==> src/rtl/mem_boot_loader_pkg.sv <==
// mem_boot_loader_pkg: state encodings and default constants shared by the boot loader files
package mem_boot_loader_pkg;
  typedef enum logic [2:0] {S_IDLE, S_ADDR_H, S_ADDR_L, S_LEN, S_DATA, S_CHK, S_RUN} state_t;
  localparam int ADDR_W_DEF = 9;
  localparam logic [7:0] SYNC_LOAD_DEF = 8'hA5;
  localparam logic [7:0] SYNC_RUN_DEF = 8'h5A;
endpackage

==> src/rtl/mem_boot_loader_wr.sv <==
// mem_boot_loader_wr: registered memory write stage with a wrapping byte pointer
module mem_boot_loader_wr
  import mem_boot_loader_pkg::*;
#(
  parameter int ADDR_W = ADDR_W_DEF,
  parameter int DATA_W = 8
) (
  input  logic              clk,
  input  logic              rst,
  input  logic              ld_h,
  input  logic              ld_l,
  input  logic              wr,
  input  logic [DATA_W-1:0] din,
  output logic [ADDR_W-1:0] m_addr,
  output logic [DATA_W-1:0] m_dataout,
  output logic              m_we
);
  logic [ADDR_W-1:0] ptr;
  always_ff @(posedge clk or posedge rst)
    if (rst) begin
      ptr       <= '0;
      m_addr    <= '0;
      m_dataout <= '0;
      m_we      <= 1'b0;
    end else begin
      m_we <= wr;
      // only the low bits of the high address byte reach the pointer
      if (ld_h) ptr <= ADDR_W'({din, ptr[7:0]});
      if (ld_l) ptr[7:0] <= din;
      if (wr) begin
        m_addr    <= ptr;
        m_dataout <= din;
        ptr       <= ptr + 1'b1;
      end
    end
endmodule

==> src/rtl/mem_boot_loader.sv <==
// mem_boot_loader: framed byte-stream loader into the shared I/D memory, with CPU run command
// Optional inter-byte timeout compiled in with MEM_BOOT_LOADER_TIMEOUT_EN.
module mem_boot_loader
  import mem_boot_loader_pkg::*;
#(
  parameter int ADDR_W = ADDR_W_DEF,
  parameter int DATA_W = 8,
  parameter logic [7:0] SYNC_LOAD = SYNC_LOAD_DEF,
  parameter logic [7:0] SYNC_RUN = SYNC_RUN_DEF
`ifdef MEM_BOOT_LOADER_TIMEOUT_EN
  , parameter int TIMEOUT_CYC = 1024
`endif
) (
  input  logic              clk,
  input  logic              rst,
  input  logic [DATA_W-1:0] s_data,
  input  logic              s_valid,
  output logic              s_ready,
  output logic              m_sel,
  output logic [ADDR_W-1:0] m_addr,
  output logic [DATA_W-1:0] m_dataout,
  output logic              m_we,
  output logic              cpu_enable,
  output logic              cpu_start,
  output logic              busy,
  output logic              err_chk,
  output logic [7:0]        frame_cnt
);
  state_t            state;
  logic              acc;
  logic [DATA_W:0]   cnt;
  logic [DATA_W-1:0] sum;
  assign acc = s_valid && s_ready;
  mem_boot_loader_wr #(.ADDR_W(ADDR_W), .DATA_W(DATA_W)) u_wr (
    .clk       (clk),
    .rst       (rst),
    .ld_h      (acc && state == S_ADDR_H),
    .ld_l      (acc && state == S_ADDR_L),
    .wr        (acc && state == S_DATA),
    .din       (s_data),
    .m_addr    (m_addr),
    .m_dataout (m_dataout),
    .m_we      (m_we)
  );
`ifdef MEM_BOOT_LOADER_TIMEOUT_EN
  localparam int TW = $clog2(TIMEOUT_CYC + 1);
  logic [TW-1:0] to_cnt;
  logic          timeout;
  assign timeout = busy && !s_valid && to_cnt == TW'(TIMEOUT_CYC - 1);
  always_ff @(posedge clk or posedge rst)
    if (rst) to_cnt <= '0;
    else to_cnt <= (acc || !busy) ? '0 : !s_valid ? to_cnt + 1'b1 : to_cnt;
`endif
  always_ff @(posedge clk or posedge rst)
    if (rst) begin
      state      <= S_IDLE;
      s_ready    <= 1'b1;
      m_sel      <= 1'b0;
      cpu_enable <= 1'b0;
      cpu_start  <= 1'b0;
      busy       <= 1'b0;
      err_chk    <= 1'b0;
      frame_cnt  <= '0;
      cnt        <= '0;
      sum        <= '0;
    end else begin
      cpu_start <= 1'b0;
`ifdef MEM_BOOT_LOADER_TIMEOUT_EN
      if (timeout) begin
        state   <= S_IDLE;
        busy    <= 1'b0;
        m_sel   <= 1'b0;
        err_chk <= 1'b1;
      end else
`endif
      unique case (state)
        S_IDLE: if (acc) begin
          if (s_data == SYNC_LOAD) begin
            state      <= S_ADDR_H;
            busy       <= 1'b1;
            cpu_enable <= 1'b0;
            m_sel      <= 1'b1;
            err_chk    <= 1'b0;
          end else if (s_data == SYNC_RUN) begin
            state      <= S_RUN;
            busy       <= 1'b1;
            s_ready    <= 1'b0;
            cpu_enable <= 1'b1;
            cpu_start  <= 1'b1;
            m_sel      <= 1'b0;
          end
        end
        S_ADDR_H: if (acc) state <= S_ADDR_L;
        S_ADDR_L: if (acc) state <= S_LEN;
        S_LEN: if (acc) begin
          cnt   <= {s_data == '0, s_data};
          sum   <= '0;
          state <= S_DATA;
        end
        S_DATA: if (acc) begin
          cnt <= cnt - 1'b1;
          sum <= sum + s_data;
          if (cnt == (DATA_W + 1)'(1)) state <= S_CHK;
        end
        // the last write pulse retires on the same edge the checksum byte lands
        S_CHK: if (acc) begin
          if (s_data == sum) frame_cnt <= frame_cnt + 1'b1;
          else err_chk <= 1'b1;
          state <= S_IDLE;
          busy  <= 1'b0;
          m_sel <= 1'b0;
        end
        S_RUN: begin
          state   <= S_IDLE;
          busy    <= 1'b0;
          s_ready <= 1'b1;
        end
        default: state <= S_IDLE;
      endcase
    end
endmodule

==> config.mk <==
export PLATFORM = ihp-sg13g2
export DESIGN_NAME = mem_boot_loader
export DESIGN_NICKNAME = d
export VERILOG_FILES = /design/src/rtl/mem_boot_loader_pkg.sv /design/src/rtl/mem_boot_loader_wr.sv /design/src/rtl/mem_boot_loader.sv
export SDC_FILE = /design/constraint.sdc
export NUM_CORES = 1
export LEC_CHECK = 0
export BUFFER_PORTS_ARGS = -buffer_cell sg13g2_buf_1
export CORE_ASPECT_RATIO = 0.9
export CORE_UTILIZATION = 60
export CTS_CLUSTER_SIZE = 5
export DETAILED_ROUTE_END_ITERATION = 10
export PLACE_DENSITY = 0.87
export SLEW_MARGIN = 40
export SYNTH_ARGS = -nofsm -noshare
export SYNTH_HDL_FRONTEND = slang
export SYNTH_SLANG_ARGS = --single-unit
==> constraint.sdc <==
create_clock -name clk -period 3.25 [get_ports clk]
set_input_delay 0.65 -clock clk [delete_from_list [all_inputs] [get_ports clk]]
set_output_delay 0.65 -clock clk [all_outputs]
set_load 0.1 [all_outputs]
==> flow_summary.ini, run 1 <==
[global_route]
grt_pass1_vias = 3205
grt_use_total_pct = 9.38
grt_remaining_overflow = 0
antenna_found_initial = 0
grt_max_degree = 17
grt_pass1_wl_um = 20200

[cells_and_area]
area_delta_synth_final_pct = 11.0
register_area_sq_mm = 0.00299
final_nets = 493
multi_input_area_sq_mm = 0.00288
fillerInstances = 510
layout_commonest_cell = buf_1
final_cell_mix = buf_1 (77), o21ai_1 (64), dfrbpq_1 (61), nand2_1 (45), inv_1 (38)
fin_area_sq_mm = 0.00703
num_antenna_cells = 0
drive_gt1_share_pct = 4.35

[floorplan]
die_h_um = 132
num_rows = 25
ios = 43
chipWidth_um = 143
dieArea_sq_mm = 0.0190
taps = 0
start_util_pct = 62.1
core_area_sq_mm = 0.0102

[placed_design]
hpwl_um = 9670
port_buffers = 42
post_dp_cell_area_sq_mm = 0.00662
gp_congestion = 0.504

[flow_run]
cap_violations = 0

[cts]
clk_latency_ps = 330
numCtsBuffers = 17
clkTransAtPathRegs_ps = 30
cts_sinks = 61
clk_path_buf_depth = 2
cts_htree_levels = 4
ctsResizeCount = 0
cts-root-buf = buf_4
cts_tree = done
cts_setup_buffers = 0
hold_buffers = 0

[pwr]
cellPowerDensity_mw_per_mm2 = 452
power_leakage_nw = 237
irDropWorstVdd_uv = 3520
finalPower_mw = 3.18

[setup_path]
crit_required_ps = 3460
path_max_fanout = 6
cp.arrival_ps = 2200
cpMaxStageDelayCell = nand4_1
critPathKind = in -> reg
cpPeakStageDelay_ps = 320
cpMostUsedCell = buf_1
end_kind = register
startpoint_type = primary input
cp_cell_sequence = buf_1, buf_1, buf_1, nand2_1, a21oi_1, nand4_1, nor4_2, nand4_1, xnor2_1

[sta]
worst_slew_pin_slew_ps = 471
setup_viol = 0
hold_viol_final = 0
fmax_mhz = 502
slew_violations = 0
fin_worst_skew_ps = 4.32
fanout_violations = 1
rsz0062_at_grt = no
final.min_clock_period_ps = 1990
holdWs_ps = 276
setup_tns_ps = 0
finalCritPeriodShare_pct = 61.3
max_slew_margin_pct = 81.2

[routing]
vias_per_cell = 6.76
drt-total-wl_um = 12400
drt-pass1-iter-count = 4
drtIter0Drc = 284
wl_metal4_um = 595
wl_metal3_um = 5220
vias = 3266
wl_per_cell_um = 25.7
wl_metal2_um = 6590
highest_layer = Metal5
drc = 0
ant_nets = 0

[logic_synthesis]
seq_area_frac_synth_pct = 47.2
yosysUniqueCellTypes = 32
yosys_register_bits = 61
synth_comb_area_leader = simple AND/OR/NAND/NOR gates
avgSynthCellArea_sq_um = 15.5
synth_xor_area_share_pct = 4.81
synth_compound_area_share_pct = 17.3
netlist_area_sq_mm = 0.00634
yosys_warnings = 1
synth_simple_gate_area_share_pct = 20.9
synth_mux_area_share_pct = 2.58
syn-num-nets = 421
synthCells = 410

[outcome]
status = finished, violations left
violations = fanout limit

[min_path]
hold_class = reg -> reg
synthesized netlist by cell type, drive strengths merged:
cell | number | area share, %
nand2b | 3 | 0.43
nor2 | 24 | 2.7
nor4 | 3 | 0.69
nand3 | 13 | 1.9
and3 | 3 | 0.60
and4 | 1 | 0.23
buf | 24 | 4.3
a221oi | 5 | 1.1
a21o | 5 | 1.0
nand4 | 13 | 2.2
nor2b | 1 | 0.20
xnor2 | 11 | 2.5
and2 | 2 | 0.29
inv | 35 | 3.0
a21oi | 20 | 2.9
or2 | 3 | 0.43
a22oi | 18 | 3.1
nand2 | 45 | 5.2
mux2 | 9 | 2.6
xor2 | 10 | 2.3
o21ai | 64 | 9.2
nor3 | 29 | 4.3
dfrbpq | 61 | 47
or4 | 4 | 0.95
or3 | 2 | 0.40
nand3b | 2 | 0.40
routing by layer:
layer,GRT usage (%),vias up
Metal2,23.7,1500
Metal1,-,1632
Metal5,0,-
Metal3,14.7,132
Metal4,0,2
cells by family (layout without fill, tap and decap cells):
group / after synthesis / count (layout)
AOI/OAI and AO/OA: 112 / 112
xor gates and xnor gates: 21 / 21
buffers and inverters: 59 / 132
DFF: 61 / 61
muxes: 9 / 9
and+or+nand+nor: 148 / 148
path summary, 6_finish.rpt:
| path | endpoint | cells past startpoint | startpoint | slack, ps |
|---|---|---|---|---|
| hold reg to reg | frame_cnt[7]$_DFFE_PP0P_ | 1 | frame_cnt[7]$_DFFE_PP0P_ | 280 |
| hold / removal | frame_cnt[7]$_DFFE_PP0P_ | 1 | frame_cnt[7]$_DFFE_PP0P_ | 280 |
| setup reg to reg | frame_cnt[7]$_DFFE_PP0P_ | 7 | state[1]$_DFFE_PP0P_ | 1480 |
| max in group asynchronous | u_wr.m_addr[0]$_DFFE_PP0P_ | 5 | rst | 1900 |
| min in group asynchronous | err_chk$_DFFE_PP0P_ | 2 | rst | 640 |
| setup / recovery | frame_cnt[7]$_DFFE_PP0P_ | 9 | s_data[6] | 1260 |
critical path, delay by kind of cell:
kind	cells	cell delay, ps
AO/OA/AOI/OAI	1	130
XOR/XNOR	1	110
buffers and inverters	3	410
AND/OR/NAND/NOR	4	900
sequential cells by signal (all words and copies together), names as in the netlist, 3 cells and up:
signal          cells
cnt                 9
frame_cnt           8
state               3
sum                 8
u_wr.m_addr         9
u_wr.m_dataout      8
u_wr.ptr            9
where the power goes:
group,total [mW],internal [mW],switching (mW)
clock,0.583,0.373,0.210
sequential,1.52,1.38,0.141
combinational,1.08,0.286,0.794
cell type report:
class / instances / area share (%)
multi-input combinational: 290 / 41.0
sequential: 61 / 42.5
timing repair buffer: 77 / 7.95
clock inverter: 3 / 0.232
inverter: 35 / 2.71
clock buffer: 17 / 5.57
per-stage QoR:
| step | std cells | utilization (%) | setup WS (ps) |
|---|---|---|---|
| 2_1_floorplan | 410 | - | 1320 |
| 3_3_place_gp | 463 | 64.9 | 1090 |
| 3_5_place_dp | 463 | 64.9 | 973 |
| 4_1_cts | 483 | 68.9 | 1300 |
| 5_1_grt | 483 | 68.9 | 1130 |
| 6_report | 483 | 68.9 | 1260 |
Note: power is estimated with default switching activity, not from simulation.
==> inputs of run 2 (changes only) <==
--- a/config.mk
+++ b/config.mk
@@ -5,12 +5,13 @@
 export SDC_FILE = /design/constraint.sdc
 export NUM_CORES = 1
 export LEC_CHECK = 0
+export ABC_AREA = 1
 export BUFFER_PORTS_ARGS = -buffer_cell sg13g2_buf_1
 export CORE_ASPECT_RATIO = 0.9
-export CORE_UTILIZATION = 60
+export CORE_UTILIZATION = 52
 export CTS_CLUSTER_SIZE = 5
 export DETAILED_ROUTE_END_ITERATION = 10
-export PLACE_DENSITY = 0.87
+export PLACE_DENSITY = 0.81
 export SLEW_MARGIN = 40
 export SYNTH_ARGS = -nofsm -noshare
 export SYNTH_HDL_FRONTEND = slang
==> constraint.sdc (replaced) <==
create_clock -name clk -period 1.8 [get_ports clk]
set_input_delay 0.36 -clock clk [delete_from_list [all_inputs] [get_ports clk]]
set_output_delay 0.36 -clock clk [all_outputs]
set_load 0.1 [all_outputs]
==> run 2 against run 1 <==
Net effect:
- the flow still finishes with violations (fanout limit)
- register-to-register slack worse by 1100 ps
- clock power increased by 80%
- clock-buffer cell count stayed put
- critical endpoint is now u_wr.ptr[2]$_DFFE_PP0P_
- highest routed layer is now Metal4
==> flow_summary.ini, run 2 <==
[cells_and_area]
final_cell_count_no_fill = 462
final_cell_mix = buf_1 (64), dfrbpq_1 (61), nand2_1 (56), inv_1 (55), nor2_1 (45)
layout_commonest_cell = buf_1
fin_area_sq_mm = 0.00656
final_core_util_pct = 63.2
drive_gt1_share_pct = 10.2
reg_top3 = cnt (9), u_wr.m_addr (9), u_wr.ptr (9)
area_delta_synth_final_pct = 14.8
fillerInstances = 553
num_antenna_cells = 0
final_nets = 472

[setup_path]
critPathKind = reg -> reg
timing.rr.start = state[2]$_DFFE_PP0P_
cp.arrival_ps = 1640
path_max_fanout = 8
startpoint_type = register
crit_required_ps = 2010
end_kind = register
setup.worst_path.start = state[2]$_DFFE_PP0P_

[logic_synthesis]
synth_ff_type = dfrbpq_1
syn-num-nets = 393
yosys_register_bits = 61
synth_area_leader_cell = dfrbpq_1
avgSynthCellArea_sq_um = 15.0
synth.top_cell.area_share_pct = 52.3
yosysUniqueCellTypes = 30
post-synth-top-count-cell = dfrbpq_1
yosys_warnings = 1
synthCells = 382
ys_top_cells_by_area = dfrbpq_1 (52%), nand2_1 (7.1%), o21ai_1 (6.7%)
netlist_area_sq_mm = 0.00572
seq_area_frac_synth_pct = 52.3
synthTopCellsByCount = dfrbpq_1 (61), nand2_1 (56), inv_1 (52)

[sta]
setup_tns_ps = 0
worst_slew_pin_slew_ps = 427
slew_violations = 0
max_slew_margin_pct = 83.0
finalCritPeriodShare_pct = 79.8
fin_worst_skew_ps = 6.45
setup_ws_ps = 364
setup_viol = 0
final.min_clock_period_ps = 1440
rsz0062_at_grt = no
fmax_mhz = 696
hold_viol_final = 0
fanout_violations = 1

[floorplan]
dieArea_sq_mm = 0.0196
die_h_um = 134
chipWidth_um = 146
start_util_pct = 55.0
num_rows = 25
ios = 43
core_area_sq_mm = 0.0104
taps = 0

[pwr]
irDropWorstVdd_uv = 5330
cellPowerDensity_mw_per_mm2 = 441
power_leakage_nw = 270

[min_path]
min_from = s_data[6]
hold_class = in -> reg

[cts]
ctsResizeCount = 0
cts_htree_levels = 4
cts_setup_buffers = 0
clk_path_buf_depth = 2
clkTransAtPathRegs_ps = 30
hold_buffers = 0
clk_latency_ps = 330
cts-root-buf = buf_4
numCtsBuffers = 17
cts_tree = done
cts_sinks = 61

[routing]
drt-pass1-iter-count = 4
vias_per_cell = 5.92
drt-total-wl_um = 10300
drc = 0
vias = 2737
wl_per_cell_um = 22.4
ant_nets = 0
drtIter0Drc = 174

[placed_design]
hpwl_um = 8090
pre_cts_slack_ps = 130
dp.cells = 442
port_buffers = 42
post_dp_cell_area_sq_mm = 0.00616
gp_congestion = 0.472

[global_route]
grt_remaining_overflow = 0
grt_pass1_wl_um = 17400
antenna_found_initial = 0
grt_max_degree = 17
grt_use_total_pct = 7.84
grt_pass1_vias = 2838

[flow_run]
cap_violations = 0

[outcome]
status = finished, violations left
violations = fanout limit
==> run 2: critical path: stages, from the launching register on <==
cell and delay, ps:
dfrbpq_1 240, inv_4 50, nor3_2 160, inv_2 130, nor2_2 200, inv_1 140
buf_1 180, o21ai_1 130, a22oi_1 90
==> run 2: layout make-up <==
type                    instances  area [sq um]  share of cell area [%]
clock buffers                  17           392                    5.97
clock inverters                 3          16.3                   0.249
inverters                      60           348                    5.31
multi-input cells             254          2330                    35.5
flip-flops and latches         61          2990                    45.5
repair buffers                 67           492                    7.49
==> run 2: metrics by stage <==
step	hold slack, ps	total power, mW
2_1_floorplan	265	1.83
3_3_place_gp	268	1.86
3_5_place_dp	283	1.86
4_1_cts	248	2.91
5_1_grt	243	2.98
6_report	270	2.89
==> run 2: report_power, final <==
group / switching, mW / total (mW) / internal (mW)
combinational: 0.0523 / 0.0710 / 0.0186
clock: 0.377 / 1.05 / 0.673
sequential: 0 / 1.77 / 1.77
==> run 2: cell families (layout without fill, tap and decap cells) <==
kind of cell | Yosys count | in the layout | synth area share [%]
AOI/OAI and AO/OA | 85 | 85 | 14.2
xor gates and xnor gates | 13 | 13 | 3.30
buffers and inverters | 67 | 147 | 7.01
DFF | 61 | 61 | 52.3
muxes | 1 | 1 | 0.317
and+or+nand+nor | 155 | 155 | 22.9
==> run 2: per-layer routing <==
metal   share of wire [%]  routed length, um  vias up  global-route usage [%]
Metal5                  0                  0        -                       0
Metal4                3.3                337        0                   0.171
Metal3                 44               4500       62                    12.4
Metal2                 53               5490     1221                    19.9
Metal1                  -                  -     1454                       -
==> run 2: final timing paths <==
path / cells after the start / to / slack [ps]
worst max-delay path: 8 / u_wr.ptr[2]$_DFFE_PP0P_ / 360
worst min-delay path: 3 / u_wr.m_dataout[6]$_DFFE_PP0P_ / 270
worst max register to register: 8 / u_wr.ptr[2]$_DFFE_PP0P_ / 360
worst min register to register: 1 / frame_cnt[7]$_DFFE_PP0P_ / 290
max in group asynchronous: 4 / u_wr.m_dataout[7]$_DFFE_PP0P_ / 960
min in group asynchronous: 2 / u_wr.m_dataout[4]$_DFFE_PP0P_ / 350
==> inputs of run 3 (changes only) <==
--- a/config.mk
+++ b/config.mk
@@ -8,10 +8,10 @@
 export ABC_AREA = 1
 export BUFFER_PORTS_ARGS = -buffer_cell sg13g2_buf_1
 export CORE_ASPECT_RATIO = 0.9
-export CORE_UTILIZATION = 52
+export CORE_UTILIZATION = 58
 export CTS_CLUSTER_SIZE = 5
 export DETAILED_ROUTE_END_ITERATION = 10
-export PLACE_DENSITY = 0.81
+export PLACE_DENSITY = 0.85
 export SLEW_MARGIN = 40
 export SYNTH_ARGS = -nofsm -noshare
 export SYNTH_HDL_FRONTEND = slang
==> constraint.sdc (replaced) <==
create_clock -name clk -period 1.4 [get_ports clk]
set_input_delay 0.28 -clock clk [delete_from_list [all_inputs] [get_ports clk]]
set_output_delay 0.28 -clock clk [all_outputs]
set_load 0.1 [all_outputs]
==> run 3 against run 2 <==
Net effect:
- the flow still finishes with violations (fanout limit)
- critical path depth increased by 1
- register-to-register slack got worse by 310 ps
- clock power grew 28%
- wire length up 10%
- critical endpoint is now frame_cnt[2]$_DFFE_PP0P_
- via count increased by 11%
- largest cell class unchanged
- clock skew decreased by 3.2 ps
- highest routed layer unchanged
- largest power group unchanged
- critical path type unchanged
- worst setup slack worse by 310 ps
==> flow_summary.ini, run 3 (synthesized netlist as in run 2, its figures left out) <==
[global_route]
use_metal3_pct = 13.4
antenna_found_initial = 0
grt_remaining_overflow = 0
grt_pass1_vias = 2994
grt_max_degree = 17
busiest_layer = Metal2
grt_use_total_pct = 8.98
metal4_usage_pct = 0.189
grt_use_metal2_pct = 23.9
grt_pass1_wl_um = 18100

[pwr]
switching_share_pct = 14.8
internal-power_mw = 3.18
combPwrFrac_pct = 2.9
finalPower_mw = 3.73
irDropWorstVdd_uv = 7900
pwr-share-seq_pct = 61.1
power_leakage_nw = 204
p_switching_mw = 0.551
power.share.clock_pct = 36.0
cellPowerDensity_mw_per_mm2 = 540

[setup_path]
cp_cell_sequence = inv_4, nor3_2, inv_2, nor3_2, nand4_1, nor2_2, buf_1, nand3_1, xnor2_1
path_buf_inv = 3
startpoint_type = register
reg2regPathDepth = 9
path_max_fanout = 4
crit_required_ps = 1610
timing.rr.start = state[2]$_DFFE_PP0P_
cpPeakStageDelay_ps = 210
critPathKind = reg -> reg
cpMaxStageDelayCell = dfrbpq_2
cp.arrival_ps = 1560
path_delay_family = simple AND/OR/NAND/NOR gates
end_kind = register
rr_endpoint = frame_cnt[2]$_DFFE_PP0P_
path_depth = 9
r2r_setup_slack_ps = 50
cpMostUsedCell = nor3_2

[routing]
ant_nets = 0
vias = 3048
drc = 0
wl_per_cell_um = 22.5
drtIter0Drc = 201
vias_per_cell = 6.04
drt-total-wl_um = 11400
drt-pass1-iter-count = 4

[sta]
setup_ws_ps = 54.1
finalCritPeriodShare_pct = 96.1
hold_viol_final = 0
fanout_violations = 1
slew_violations = 0
setup_viol = 0
worst_slew_pin_slew_ps = 451
holdWs_ps = 202
max_slew_margin_pct = 82.0
fin_worst_skew_ps = 3.24
fmax_mhz = 743
rsz0062_at_grt = yes
final.min_clock_period_ps = 1350

[cts]
cts_tree = done
numCtsBuffers = 17
clk_latency_ps = 330
clkTransAtPathRegs_ps = 30
cts-root-buf = buf_4
clk_path_buf_depth = 2
cts_sinks = 61
hold_buffers = 0
cts_htree_levels = 4

[floorplan]
chipWidth_um = 140
die_h_um = 129
taps = 0
ios = 43
start_util_pct = 60.5
core_area_sq_mm = 0.00945
dieArea_sq_mm = 0.0180
num_rows = 24

[cells_and_area]
final_nets = 515
final_cell_mix = buf_1 (104), dfrbpq_1 (57), inv_1 (54), nand2_1 (53), nor2_1 (43)
layout_commonest_cell = buf_1
num_antenna_cells = 0
drive_gt1_share_pct = 11.9
area_delta_synth_final_pct = 21.0
reg_top3 = cnt (9), u_wr.m_addr (9), u_wr.ptr (9)

[outcome]
violations = fanout limit
status = finished, violations left

[min_path]
hold_class = in -> async

[placed_design]
port_buffers = 42
hpwl_um = 8550
gp_congestion = 0.485
pre_cts_slack_ps = -109

[flow_run]
cap_violations = 0
## run 3: changes by cell type in the layout (fill, tap and decap cells not counted), sizes merged
cell / before / now
buf: 84 / 127
## run 3: per-layer routing
layer	vias to the layer above	wire length, um
Metal2	1372	6050
Metal4	0	708
Metal5	-	0
Metal1	1546	-
Metal3	130	4620
## run 3: worst max path at each step
stage	startpoint	endpoint	slack, ps
floorplan	s_ready$_DFFE_PP1P_	u_wr.m_addr[0]$_DFFE_PP0P_	10
global placement	s_data[1]	frame_cnt[7]$_DFFE_PP0P_	-40
detailed placement	s_data[1]	frame_cnt[2]$_DFFE_PP0P_	-110
CTS	state[0]$_DFFE_PP0P_	frame_cnt[2]$_DFFE_PP0P_	20
global route	state[2]$_DFFE_PP0P_	frame_cnt[2]$_DFFE_PP0P_	-40
finish	state[2]$_DFFE_PP0P_	frame_cnt[2]$_DFFE_PP0P_	50
## run 3: cell type report
type / instances / area (sq um)
clock buffers: 17 / 392
clock inverters: 3 / 16.3
fillers: 400 / 2530
inverters: 60 / 350
multi-input cells: 254 / 2350
flip-flops and latches: 61 / 3000
repair buffers: 110 / 820
## run 3: per-stage QoR
stage | utilization [%] | cells | TNS [ps] | cell area (sq um)
after floorplan | - | 382 | 0 | 5720
after global placement | 67.8 | 474 | -96.7 | 6410
after detailed placement | 67.8 | 474 | -554 | 6410
after CTS | 72.1 | 494 | 0 | 6810
after global routing | 73.2 | 505 | -105 | 6920
final | 73.2 | 505 | 0 | 6920
## run 3: timing repair
item	in CTS	in global routing
gates resized for setup	0	9
setup endpoints to repair	0	9
setup buffers	0	12
## run 3: worst reg2reg max path, stage delays in order, from the launching register on
cell and delay (ps):
dfrbpq_2 210, inv_4 40, nor3_2 150, inv_2 80, nor3_2 110, nand4_1 190, nor2_2 100, buf_1 120
nand3_1 120, xnor2_1 110
## run 3: power by group through the flow
stage | combinational [mW] | clock, mW | sequential [mW]
after floorplan | 0.0518 | 0 | 2.30
after global placement | 0.103 | 0 | 2.30
after detailed placement | 0.105 | 0 | 2.30
after CTS | 0.107 | 1.36 | 2.28
after global routing | 0.120 | 1.44 | 2.28
final | 0.108 | 1.34 | 2.28
